### config.mk
export PLATFORM = asap7
export DESIGN_NAME = alu_flat
export DESIGN_NICKNAME = d
export VERILOG_FILES = /design/src/rtl/alu_if.sv /design/src/rtl/alu.sv /design/src/flat_wrapper.sv
export SDC_FILE = /design/constraint.sdc
export NUM_CORES = 1
export LEC_CHECK = 0
export ABC_AREA = 0
export ABC_CLOCK_PERIOD_IN_PS = 300
export BUFFER_PORTS_ARGS = -buffer_cell BUFx4_ASAP7_75t_R
export CORE_MARGIN = 1.5
export CORE_UTILIZATION = 55
export CORNER = BC
export DETAILED_ROUTE_END_ITERATION = 6
export PLACE_DENSITY = 0.79
export SLEW_MARGIN = 20
export SYNTH_ARGS = -nofsm -noshare
export SYNTH_HDL_FRONTEND = slang
export SYNTH_SLANG_ARGS = --single-unit
### constraint.sdc
# times in ps, capacitances in fF
create_clock -name clk -period 300 [get_ports clk]
set_clock_uncertainty 15 [all_clocks]
set_input_delay 15 -clock clk [delete_from_list [all_inputs] [get_ports clk]]
set_output_delay 15 -clock clk [all_outputs]
set_load 10 [all_outputs]
### src/rtl/alu_if.sv
// Operand, command and result bundle between the stimulus driver and the ALU.
// The master drives operands and command. The slave, which is the ALU, returns the result and flags.
interface alu_if #(
  parameter int N = 8,
  parameter int M = 4
);
  logic [1:0]   inp_valid;
  logic         ce;
  logic         cin;
  logic         mode;
  logic [M-1:0] cmd;
  logic [N-1:0] opa;
  logic [N-1:0] opb;
  logic [N:0]   res;
  logic         cout;
  logic         oflow;
  logic         e;
  logic         g;
  logic         l;
  logic         err;

  modport master (
    output inp_valid, ce, cin, mode, cmd, opa, opb,
    input  res, cout, oflow, e, g, l, err
  );

  modport slave (
    input  inp_valid, ce, cin, mode, cmd, opa, opb,
    output res, cout, oflow, e, g, l, err
  );
endinterface

### src/rtl/alu.sv
// Registered N-bit ALU: arithmetic and logical commands with operand-valid checks.
// Every output is registered and updates on each clock-enabled edge.
module alu #(
  parameter int N = 8,
  parameter int M = 4
) (
  input  logic  clk,
  input  logic  rst,
  alu_if.slave  bus
);
  localparam int SH = $clog2(N);
  localparam logic [N:0] ONE = {{N{1'b0}}, 1'b1};

  function automatic logic [N-1:0] rotl(input logic [N-1:0] v, input logic [SH-1:0] s);
    logic [2*N-1:0] d;
    d = {v, v} << s;
    return d[2*N-1:N];
  endfunction

  function automatic logic [N-1:0] rotr(input logic [N-1:0] v, input logic [SH-1:0] s);
    logic [2*N-1:0] d;
    d = {v, v} >> s;
    return d[N-1:0];
  endfunction

  logic [31:0]  op;
  logic [1:0]   need;
  logic         bad_cmd;
  logic         rot_ok;
  logic [N:0]   a_x, b_x, cin_x;
  logic [N-1:0] lres;
  logic [N:0]   res_nx;
  logic         cout_nx, oflow_nx, e_nx, g_nx, l_nx, err_nx;

  logic [N:0]   res_p0;
  logic         cout_p0, oflow_p0, e_p0, g_p0, l_p0, err_p0;

  always_comb begin
    op       = 32'(bus.cmd);
    a_x      = {1'b0, bus.opa};
    b_x      = {1'b0, bus.opb};
    cin_x    = {{N{1'b0}}, bus.cin};
    rot_ok   = (bus.opb >> SH) == '0;
    need     = 2'b11;
    bad_cmd  = 1'b0;
    lres     = '0;
    res_nx   = '0;
    cout_nx  = 1'b0;
    oflow_nx = 1'b0;
    e_nx     = 1'b0;
    g_nx     = 1'b0;
    l_nx     = 1'b0;
    err_nx   = 1'b0;

    // Operand requirement for the selected command
    if (bus.mode) begin
      case (op)
        0, 1, 2, 3, 8: need = 2'b11;
        4, 5:          need = 2'b01;
        6, 7:          need = 2'b10;
        default:       bad_cmd = 1'b1;
      endcase
    end else begin
      case (op)
        0, 1, 2, 3, 4, 5, 12, 13: need = 2'b11;
        6, 8, 9:                  need = 2'b01;
        7, 10, 11:                need = 2'b10;
        default:                  bad_cmd = 1'b1;
      endcase
    end

    if (bad_cmd || ((bus.inp_valid & need) != need)) begin
      err_nx = 1'b1;
    end else if (bus.mode) begin
      case (op)
        0: begin res_nx = a_x + b_x;         cout_nx = res_nx[N]; end
        1: begin res_nx = a_x - b_x;         oflow_nx = bus.opa < bus.opb; end
        2: begin res_nx = a_x + b_x + cin_x; cout_nx = res_nx[N]; end
        3: begin
          res_nx   = a_x - b_x - cin_x;
          oflow_nx = a_x < (b_x + cin_x);
          cout_nx  = oflow_nx;
        end
        4: res_nx = a_x + ONE;
        5: res_nx = a_x - ONE;
        6: res_nx = b_x + ONE;
        7: res_nx = b_x - ONE;
        default: begin
          e_nx = bus.opa == bus.opb;
          g_nx = bus.opa >  bus.opb;
          l_nx = bus.opa <  bus.opb;
        end
      endcase
    end else begin
      case (op)
        0:  lres = bus.opa & bus.opb;
        1:  lres = ~(bus.opa & bus.opb);
        2:  lres = bus.opa | bus.opb;
        3:  lres = ~(bus.opa | bus.opb);
        4:  lres = bus.opa ^ bus.opb;
        5:  lres = ~(bus.opa ^ bus.opb);
        6:  lres = ~bus.opa;
        7:  lres = ~bus.opb;
        8:  lres = bus.opa >> 1;
        9:  lres = bus.opa << 1;
        10: lres = bus.opb >> 1;
        11: lres = bus.opb << 1;
        12: lres = rotl(bus.opa, bus.opb[SH-1:0]);
        default: lres = rotr(bus.opa, bus.opb[SH-1:0]);
      endcase
      // Out-of-range rotate amounts report an error with a cleared result
      if ((op == 12 || op == 13) && !rot_ok) begin
        err_nx = 1'b1;
        lres   = '0;
      end
      res_nx = {1'b0, lres};
    end
  end

  // Stage p0: output register, cleared by reset, held while ce is low
  always_ff @(posedge clk or posedge rst) begin
    if (rst) begin
      res_p0   <= '0;
      cout_p0  <= 1'b0;
      oflow_p0 <= 1'b0;
      e_p0     <= 1'b0;
      g_p0     <= 1'b0;
      l_p0     <= 1'b0;
      err_p0   <= 1'b0;
    end else if (bus.ce) begin
      res_p0   <= res_nx;
      cout_p0  <= cout_nx;
      oflow_p0 <= oflow_nx;
      e_p0     <= e_nx;
      g_p0     <= g_nx;
      l_p0     <= l_nx;
      err_p0   <= err_nx;
    end
  end

  assign bus.res   = res_p0;
  assign bus.cout  = cout_p0;
  assign bus.oflow = oflow_p0;
  assign bus.e     = e_p0;
  assign bus.g     = g_p0;
  assign bus.l     = l_p0;
  assign bus.err   = err_p0;
endmodule

### src/flat_wrapper.sv
// flat-port wrapper written by rule: the top's interface ports become plain ports
module alu_flat 
#(
  parameter int N = 8,
  parameter int M = 4
)
  (clk, rst, bus_inp_valid, bus_ce, bus_cin, bus_mode, bus_cmd, bus_opa, bus_opb, bus_res, bus_cout, bus_oflow, bus_e, bus_g, bus_l, bus_err);
  alu_if #(.N(N), .M(M)) bus_i ();
  input  logic clk;
  input  logic rst;
  input wire logic [$bits(bus_i.inp_valid)-1:0] bus_inp_valid;
  input wire logic [$bits(bus_i.ce)-1:0] bus_ce;
  input wire logic [$bits(bus_i.cin)-1:0] bus_cin;
  input wire logic [$bits(bus_i.mode)-1:0] bus_mode;
  input wire logic [$bits(bus_i.cmd)-1:0] bus_cmd;
  input wire logic [$bits(bus_i.opa)-1:0] bus_opa;
  input wire logic [$bits(bus_i.opb)-1:0] bus_opb;
  output wire logic [$bits(bus_i.res)-1:0] bus_res;
  output wire logic [$bits(bus_i.cout)-1:0] bus_cout;
  output wire logic [$bits(bus_i.oflow)-1:0] bus_oflow;
  output wire logic [$bits(bus_i.e)-1:0] bus_e;
  output wire logic [$bits(bus_i.g)-1:0] bus_g;
  output wire logic [$bits(bus_i.l)-1:0] bus_l;
  output wire logic [$bits(bus_i.err)-1:0] bus_err;
  assign bus_i.inp_valid = bus_inp_valid;
  assign bus_i.ce = bus_ce;
  assign bus_i.cin = bus_cin;
  assign bus_i.mode = bus_mode;
  assign bus_i.cmd = bus_cmd;
  assign bus_i.opa = bus_opa;
  assign bus_i.opb = bus_opb;
  assign bus_res = bus_i.res;
  assign bus_cout = bus_i.cout;
  assign bus_oflow = bus_i.oflow;
  assign bus_e = bus_i.e;
  assign bus_g = bus_i.g;
  assign bus_l = bus_i.l;
  assign bus_err = bus_i.err;
  alu #(.N(N), .M(M)) u_core (.clk(clk), .rst(rst), .bus(bus_i));
endmodule
==> flow_summary.yaml, run 1 <==
timing:
  final.min_clock_period_ps: 268
  report.final.hold_viol_count: 0
  period_share_pct: 89.5
  rsz0062_at_grt: "false"
  worstMarginPinSlew_ps: 87.3
  maxSlewHeadroom_pct: 72.7
  whs_ps: 1.73
  max_freq_mhz: 3730
  finalMaxSlewViolations: 0
  setup_viol: 0
  fin_ws_ps: 31.6
critical_path:
  cp_slowest_cell: "FAx1"
  r2r_slack_ps: 156
  rr_startpoint: "u_core.bus.res[7]"
  cp-start-kind: "input port"
  path_class: "in -> reg"
  cp_max_fo: 5
  startpoint: "bus_opb[2]"
  crit_path_max_incr_delay_ps: 46
  path_cells: "BUFx4 -> INVx1 -> AO221x1 -> AO221x1 -> NAND2x1 -> MAJx2 -> MAJx2 -> FAx1 -> INVx1 -> AND5x1 -> AO21x1 -> OA31x2"
  critPathCaptureType: "flop"
  arrival_ps: 277
  cp.required_ps: 309
logic_synthesis:
  ys_types: 45
  ys_seq_area_share_pct: 8.38
  synth-async-reset-ratio_pct: 100
  syn_avg_cell_area_um2: 0.113
  syn_inst: 600
  yosys_warnings: 1
  yosysTopAreaCellShare_pct: 9.22
  syn_area_um2: 67.8
  synthFlopType: "DFFASRHQNx1"
  synth_seq_cells: 15
  synth_top_area_cell: "XNOR2x2"
  netlist_top_cells_area: "XNOR2x2 (9.2%), DFFASRHQNx1 (8.4%), AO21x1 (5.8%)"
flow_run:
  cap_viol_max_count: 0
route:
  wl_m3_um: 963
  ant_nets: 0
  drt-total-wl_um: 1950
  dr.pass1.iters: 4
  routedWlPerCell_um: 2.64
  dr_wl_m4_um: 328
  vias: 6508
  dr.first_iter.drc_count: 251
  post_drt_via_cell_ratio: 8.79
  drt-m2-wl_um: 601
  drcViolationCount: 0
cts:
  cts_setup_buffers: 0
  clock_latency_ps: 36
  cts_buffer_depth: 2
  root_buffer: "BUFx4"
  clk_pin_slew_ps: 13
  cts.sinks: 15
  cts_tree: "done"
  h-tree-depth: 1
  cts-buffers-inserted: 3
finish:
  num_antenna_cells: 0
  fin_nets: 691
  multi_input_area_um2: 54.7
  seqCellArea_um2: 5.69
  drive_gt1_share_pct: 44.4
  fin_area_um2: 76.1
  area_delta_synth_final_pct: 12.3
  fillers: 689
floorplan:
  start_util_pct: 56.7
  die_area_um2: 199
  rows: 40
  fp.coreArea_um2: 120
  die_height_um: 14.1
  io_pins: 42
  die_x_um: 14.1
global_routing:
  overflow: 0
  first_global_vias: 5791
  track_usage_pct: 11.6
  grt_max_degree: 37
  grt_pass1_wl_um: 3010
place:
  hpwl_um: 1530
  port_buffers: 41
  pre_cts_slack_ps: -7.24
  place.gp.congestion: 0.658
  place_area_um2: 75.4
min_path:
  worstHoldStart: "bus_ce"
  min_path_type: "in -> reg"
power_and_ir_drop:
  ir_drop_mv: 5.16
  power_density_nw_per_um2: 6230
  p_leak_nw: 51.0
run_status:
  status: "complete, no violations"
## cells in the mapped netlist, drive strengths merged (2+ instances only)
master	n
XNOR2	42
NOR3	2
AOI21	9
AO22	11
DFFASRHQN	15
AND3	29
FA	3
NAND3	3
OR5	8
AND2	23
AO221	20
OR2	9
AND4	15
OA21	29
OAI22	6
AOI211	10
NOR2	19
NAND2	29
XOR2	14
OA22	3
MAJ	13
AO32	20
OA31	5
BUF	62
OR4	12
OA211	30
INV	59
AO222	12
AND5	7
OAI21	6
AO21	45
OR3	22
AOI221	2
## routing by layer
layer / global-route usage (%) / vias to the layer above / share of wire [%]
M1: - / 2347 / -
M2: 26.0 / 3416 / 31
M3: 24.4 / 675 / 49
M4: 3.23 / 66 / 17
M5: 2.20 / 4 / 2.7
M6: 0 / 0 / 0.10
M7: 0 / - / 0
## stage by stage
step	cells	util [%]	TNS (ps)	total power [W]
after floorplan	614	-	0	0.000358
after global placement	731	63.1	-0.874	0.000415
after detailed placement	731	63.1	-14.1	0.000419
after CTS	740	63.7	0	0.000470
after global routing	740	63.7	0	0.000487
final	740	63.7	0	0.000474
## placed cells by master, fill, tap and decap left out, drive strengths merged, types with 7 or more instances in the layout
cell       netlist  layout
OA21            29      29
AO22            11      11
OR4             12      12
NOR2            19      19
AO222           12      12
BUF             62     108
AO32            20      20
OR2              9       9
TIEHI            1      15
MAJ             13      13
AND2            23      23
INV             59      59
XNOR2           42      42
AND4            15      15
AND5             7       7
XOR2            14      14
OA211           30      30
AOI211          10      10
NAND2           29      29
OR5              8       8
DFFASRHQN       15      15
AO21            45      45
OR3             22      22
AOI21            9       9
AO221           20      20
AND3            29      29
## critical path, delay by kind of cell
| kind | cells | cell delay, ps |
|---|---|---|
| buf+inv | 3 | 45 |
| fa+ha+maj | 3 | 84 |
| simple gates | 2 | 49 |
| compound gates | 4 | 82 |
## logic make-up after synthesis
family                     Yosys count  synth area share, %
buffers and inverters              121                 11.1
xor gates and xnor gates            56                 13.3
AOI/OAI and AO/OA                  213                 39.0
adders and majority gates           16                 3.42
and+or+nand+nor                    178                 24.7
other                                1               0.0645
DFF                                 15                 8.38
## what timing repair did
action | CTS | global route
resized for setup | 0 | 0
hold buffers | 5 | 0
hold endpoints to repair | 21 | 0
## registers in the layout, summed over array words and instances (netlist names)
register,flops
u_core.bus.err,1
u_core.bus.l,1
u_core.bus.oflow,1
u_core.bus.g,1
u_core.bus.e,1
u_core.bus.cout,1
u_core.bus.res,9
## layout make-up
type	instances	area share [%]
clock buffers	4	0.498
inverters	59	3.43
multi-input cells	463	71.8
flip-flops and latches	15	7.47
well taps	80	3.06
tie cells	15	0.862
repair buffers	104	12.9
## where the power goes
group	switching, W	internal [W]
Clock	0.0000226	0.0000282
Combinational	0.000191	0.000182
Sequential	0.00000166	0.0000494
Total	0.000215	0.000259
## final timing paths
path	cells after the start	endpoint
worst max-delay path	12	u_core.bus.res[7]
worst min register to register	1	u_core.bus.e
worst min-delay path	4	u_core.bus.res[0]
worst max register to register	4	u_core.bus.res[7]
max in group asynchronous	4	u_core.bus.res[1]
min in group asynchronous	4	u_core.bus.res[8]
Power figures use the tool's default switching activity.
==> inputs of run 2 (changes only) <==
--- a/config.mk
+++ b/config.mk
@@ -9,10 +9,10 @@
 export ABC_CLOCK_PERIOD_IN_PS = 300
 export BUFFER_PORTS_ARGS = -buffer_cell BUFx4_ASAP7_75t_R
 export CORE_MARGIN = 1.5
-export CORE_UTILIZATION = 55
+export CORE_UTILIZATION = 56
 export CORNER = BC
 export DETAILED_ROUTE_END_ITERATION = 6
-export PLACE_DENSITY = 0.79
+export PLACE_DENSITY = 0.8
 export SLEW_MARGIN = 20
 export SYNTH_ARGS = -nofsm -noshare
 export SYNTH_HDL_FRONTEND = slang
==> run 2 against run 1 <==
Effect of this change:
- via count increased by 0.46%
- register-to-register slack improved by 3 ps
- utilization rose by 0.90 points
- wire length grew 0.21%
- count of clock-buffer cells in the layout unchanged
- worst hold slack improved by 0.15 ps
- power is 0.57% higher
- final cell count grew 0.41%
- critical endpoint unchanged
- largest power group unchanged
==> flow_summary.yaml, run 2 (synthesis results as in run 1) <==
critical_path:
  rr_startpoint: "u_core.bus.res[7]"
  cp_max_fo: 5
  crit_path_max_incr_delay_ps: 48
  cp_slowest_cell: "FAx1"
  cp-endpoint: "u_core.bus.res[7]"
  arrival_ps: 281
  path_cells: "BUFx4 -> INVx1 -> AO221x1 -> AO221x1 -> NAND2x1 -> MAJx2 -> MAJx2 -> FAx1 -> INVx1 -> AND5x1 -> AO21x1 -> OA31x2"
  startpoint: "bus_opb[2]"
  cp-start-kind: "input port"
  cp.required_ps: 309
  path_class: "in -> reg"
  critPathCaptureType: "flop"
  r2r_slack_ps: 159
  r2r-end: "u_core.bus.res[7]"
  rr_worst_depth: 4
floorplan:
  io_pins: 42
  rows: 40
  fp.coreArea_um2: 118
  die_area_um2: 196
  die_x_um: 14.0
  start_util_pct: 57.3
  die_height_um: 14.0
cts:
  h-tree-depth: 1
  cts-buffers-inserted: 3
  cts_setup_buffers: 0
  cts.sinks: 15
  cts_tree: "done"
  ctsHoldBuffers: 5
  clock_latency_ps: 36
  cts_buffer_depth: 2
  clk_pin_slew_ps: 13
  root_buffer: "BUFx4"
  postCtsResizedCells: 0
power_and_ir_drop:
  switchingPower_w: 0.000217
  swShare_pct: 45.4
  ir_drop_mv: 4.98
  power_frac_clock_pct: 10.7
  power_density_nw_per_um2: 6240
  p_int_w: 0.000260
  p_leak_nw: 51.3
  combPwrFrac_pct: 78.6
  power.share.sequential_pct: 10.7
timing:
  setup_viol: 0
  period_share_pct: 90.7
  max_freq_mhz: 3680
  finalMaxSlewViolations: 0
  rsz0062_at_grt: "false"
  maxSlewHeadroom_pct: 73.2
  report.final.hold_viol_count: 0
  worstMarginPinSlew_ps: 85.9
  whs_ps: 1.88
  final.min_clock_period_ps: 272
flow_run:
  cap_viol_max_count: 0
route:
  drt-m2-wl_um: 583
  dr.pass1.iters: 4
  wl_m3_um: 946
  post_drt_via_cell_ratio: 8.80
  dr_wl_m4_um: 354
  vias: 6538
  drt-total-wl_um: 1960
  drcViolationCount: 0
  dr.first_iter.drc_count: 251
  ant_nets: 0
  routedWlPerCell_um: 2.63
finish:
  num_antenna_cells: 0
  area_delta_synth_final_pct: 12.7
  multi_input_area_um2: 54.7
  largest_register_ffs: 9
  final_cell_mix: "INVx1 (57), BUFx3 (57), AO21x1 (45)"
  fin_nets: 694
  seqCellArea_um2: 5.69
  stdcell_count: 743
  fillers: 637
  drive_gt1_share_pct: 44.6
place:
  hpwl_um: 1530
  port_buffers: 41
  place.gp.congestion: 0.661
  dp.cells: 734
min_path:
  min_path_type: "in -> reg"
global_routing:
  overflow: 0
  grt_pass1_wl_um: 3000
  first_global_vias: 5726
  track_usage_pct: 11.5
  grt_max_degree: 37
run_status:
  status: "complete, no violations"
run 2: changes by cell type in the layout (fill, tap and decap cells not counted):
| cell | previous run | this run |
|---|---|---|
| BUFx3 | 55 | 57 |
| BUFx6f | 3 | 4 |
run 2: metal layers:
layer / GRT usage [%] / vias to the layer above
M4: 2.44 / 97
M6: 0 / 0
M3: 24.3 / 722
M5: 1.82 / 2
M1: - / 2352
M7: 0 / -
M2: 26.9 / 3365
run 2: worst max-delay path, delay by kind of cell:
family,cells,cell delay [ps]
AOI/OAI and AO/OA,4,81
adders and majority gates,3,87
buffers and inverters,3,46
and+or+nand+nor,2,49
run 2: power by group through the flow:
stage | Combinational [W] | Clock [W] | Sequential, W
5_1_grt | 0.000385 | 0.0000537 | 0.0000513
4_1_cts | 0.000370 | 0.0000508 | 0.0000512
2_1_floorplan | 0.000306 | 0 | 0.0000520
3_5_place_dp | 0.000368 | 0 | 0.0000523
3_3_place_gp | 0.000364 | 0 | 0.0000522
6_report | 0.000375 | 0.0000509 | 0.0000511
run 2: worst min path at each step:
| stage | cells after the start | endpoint | startpoint |
|---|---|---|---|
| floorplan | 1 | u_core.bus.cout | rst |
| global placement | 2 | u_core.bus.e | bus_ce |
| detailed placement | 2 | u_core.bus.e | bus_ce |
| CTS | 4 | u_core.bus.res[0] | bus_ce |
| global route | 4 | u_core.bus.res[0] | bus_ce |
| finish | 4 | u_core.bus.res[0] | bus_ce |
run 2: final cells by class:
type	count	area share [%]
tie	15	0.858
timing repair buffer	107	13.2
inverter	59	3.41
sequential	15	7.44
multi-input combinational	463	71.5
tap	80	3.05
clock buffer	4	0.496
run 2: metrics by stage:
step / TNS [ps] / power (W) / setup slack [ps] / cell area [um2] / util, %
2_1_floorplan: 0 / 0.000358 / 4.90 / 68.6 / -
4_1_cts: 0 / 0.000472 / 31.1 / 76.5 / 64.6
6_report: 0 / 0.000477 / 27.9 / 76.5 / 64.6
3_5_place_dp: -12.4 / 0.000421 / -6.55 / 75.7 / 64.0
5_1_grt: 0 / 0.000490 / 22.4 / 76.5 / 64.6
3_3_place_gp: -1.93 / 0.000416 / -0.993 / 75.7 / 64.0
==> inputs of run 3 (changes only) <==
--- a/config.mk
+++ b/config.mk
@@ -8,11 +8,13 @@
 export ABC_AREA = 0
 export ABC_CLOCK_PERIOD_IN_PS = 300
 export BUFFER_PORTS_ARGS = -buffer_cell BUFx4_ASAP7_75t_R
+export CORE_ASPECT_RATIO = 0.6
 export CORE_MARGIN = 1.5
 export CORE_UTILIZATION = 56
 export CORNER = BC
 export DETAILED_ROUTE_END_ITERATION = 6
 export PLACE_DENSITY = 0.8
+export SETUP_SLACK_MARGIN = 50.0
 export SLEW_MARGIN = 20
 export SYNTH_ARGS = -nofsm -noshare
 export SYNTH_HDL_FRONTEND = slang
==> run 3 against run 2 <==
Effect of this change:
- non-clock buffer count down 5
- final cell count down 3.1%
- critical path type unchanged
- critical path depth down 2
- clock power up 5.1%
- count of clock-buffer cells in the layout unchanged
- combinational power up 4%
==> flow_summary.yaml, run 3 (synthesis results as in run 1) <==
place:
  place.gp.congestion: 0.681
  place_area_um2: 74.5
  port_buffers: 41
  hpwl_um: 1650
timing:
  maxSlewHeadroom_pct: 70.7
  worstMarginPinSlew_ps: 93.9
  final.min_clock_period_ps: 250
  setup_viol: 0
  max_freq_mhz: 4000
  rsz0062_at_grt: "false"
  finalMaxSlewViolations: 0
  report.final.hold_viol_count: 0
  tns_ps: 0
  period_share_pct: 83.4
cts:
  cts.sinks: 15
  clk_pin_slew_ps: 14
  cts_buffer_depth: 2
  cts-buffers-inserted: 3
  clock_latency_ps: 38
  root_buffer: "BUFx4"
  cts_tree: "done"
  h-tree-depth: 1
global_routing:
  overflow: 0
  grt_max_degree: 37
  track_usage_pct: 12.5
  first_global_vias: 5779
  grt_pass1_wl_um: 3230
route:
  post_drt_via_cell_ratio: 9.39
  dr_wl_m4_um: 569
  vias: 6758
  ant_nets: 0
  drcViolationCount: 0
  dr.pass1.iters: 4
  wl_m3_um: 862
  drt-m2-wl_um: 651
  dr.first_iter.drc_count: 269
  drt-total-wl_um: 2160
  routedWlPerCell_um: 3.00
flow_run:
  cap_viol_max_count: 0
finish:
  final_cell_mix: "INVx1 (49), AO21x1 (45), BUFx3 (44)"
  drive_gt1_share_pct: 45.9
  final_common_cell: "INVx1"
  num_antenna_cells: 0
  fin_nets: 689
  largest_register_ffs: 9
  area_delta_synth_final_pct: 13.2
  fin_area_um2: 76.8
power_and_ir_drop:
  power_frac_clock_pct: 10.8
  swShare_pct: 46.2
  total_power_w: 0.000495
  p_leak_nw: 52.3
  combPwrFrac_pct: 78.8
  ir_drop_mv: 2.33
  power.share.sequential_pct: 10.4
  switchingPower_w: 0.000229
  p_int_w: 0.000266
  power_density_nw_per_um2: 6440
critical_path:
  cp-start-kind: "input port"
  startpoint: "bus_opb[2]"
  cp_max_fo: 30
  arrival_ps: 268
  cp-endpoint: "u_core.bus.res[8]"
  r2r_slack_ps: 149
  rr_worst_depth: 4
  critPathCaptureType: "flop"
  rr_startpoint: "u_core.bus.res[7]"
  path_class: "in -> reg"
  cp.required_ps: 318
  r2r-end: "u_core.bus.res[7]"
run_status:
  status: "complete, no violations"
floorplan:
  start_util_pct: 57.3
  die_x_um: 17.2
  io_pins: 42
  fp.coreArea_um2: 118
  rows: 31
  die_area_um2: 198
  die_height_um: 11.5
min_path:
  min_path_type: "in -> reg"
  worstHoldStart: "bus_ce"
## run 3: cell types whose count changed in the layout (fill, tap and decap cells not counted), moves of 2 or more
cell | before | now
INVx2 | 2 | 5
BUFx3 | 57 | 44
AND2x4 | 0 | 2
AND2x2 | 23 | 21
INVx4 | 0 | 3
BUFx4f | 0 | 8
INVx1 | 57 | 49
BUFx6f | 4 | 9
INVx3 | 0 | 2
BUFx4 | 44 | 38
## run 3: what timing repair did
item,in CTS,in global routing
setup buffers,2,9
endpoints found under the hold margin,21,0
gates resized for setup,8,18
hold buffers,5,0
pin swaps,4,23
endpoints found under the setup margin,6,7
## run 3: how the worst min path moves through the flow
stage               cells past startpoint  slack (ps)              end
floorplan                               1           6  u_core.bus.cout
CTS                                     4           2     u_core.bus.e
global route                            4           3     u_core.bus.e
finish                                  4           3     u_core.bus.e
detailed placement                      2          18     u_core.bus.e
global placement                        2          18     u_core.bus.e
## run 3: area by class of cell
cell class	instances	area, um2
Multi-Input combinational cell	463	55.1
Tie cell	15	0.656
Sequential cell	15	5.69
Clock buffer	4	0.379
Tap cell	62	1.81
Fill cell	632	41.6
Inverter	59	2.84
Timing Repair Buffer	102	10.3
## run 3: routing by layer
| layer | vias up | global-route usage [%] | part of all wire (%) |
|---|---|---|---|
| M1 | 2345 | - | - |
| M2 | 3440 | 30.7 | 30 |
| M3 | 871 | 20.6 | 40 |
| M4 | 89 | 8.72 | 26 |
| M5 | 13 | 1.50 | 2.8 |
| M6 | 0 | 0 | 0.56 |
| M7 | - | 0 | 0 |
## run 3: critical path, stage by stage
cell	delay, ps
BUFx4f	13
BUFx6f	17
AND2x4	28
MAJx2	23
AO221x1	26
MAJx2	29
MAJx2	22
AO32x1	25
OR4x1	29
AO32x1	24
## run 3: power groups by stage
stage | clock network, W | registers, W | logic [W]
global route | 0.0000570 | 0.0000514 | 0.000399
CTS | 0.0000532 | 0.0000513 | 0.000375
floorplan | 0 | 0.0000520 | 0.000311
finish | 0.0000535 | 0.0000513 | 0.000390
detailed placement | 0 | 0.0000524 | 0.000369
global placement | 0 | 0.0000524 | 0.000366
## run 3: metrics by stage
stage                     hold slack (ps)  cells  utilization [%]  setup slack [ps]
after floorplan                      5.52    614                -              19.7
after global placement               18.2    700             62.9              5.28
after detailed placement             18.2    700             62.9              3.99
after CTS                            2.03    711             63.9              50.1
after global routing                 2.63    720             64.9              49.7
final                                3.27    720             64.9              49.7
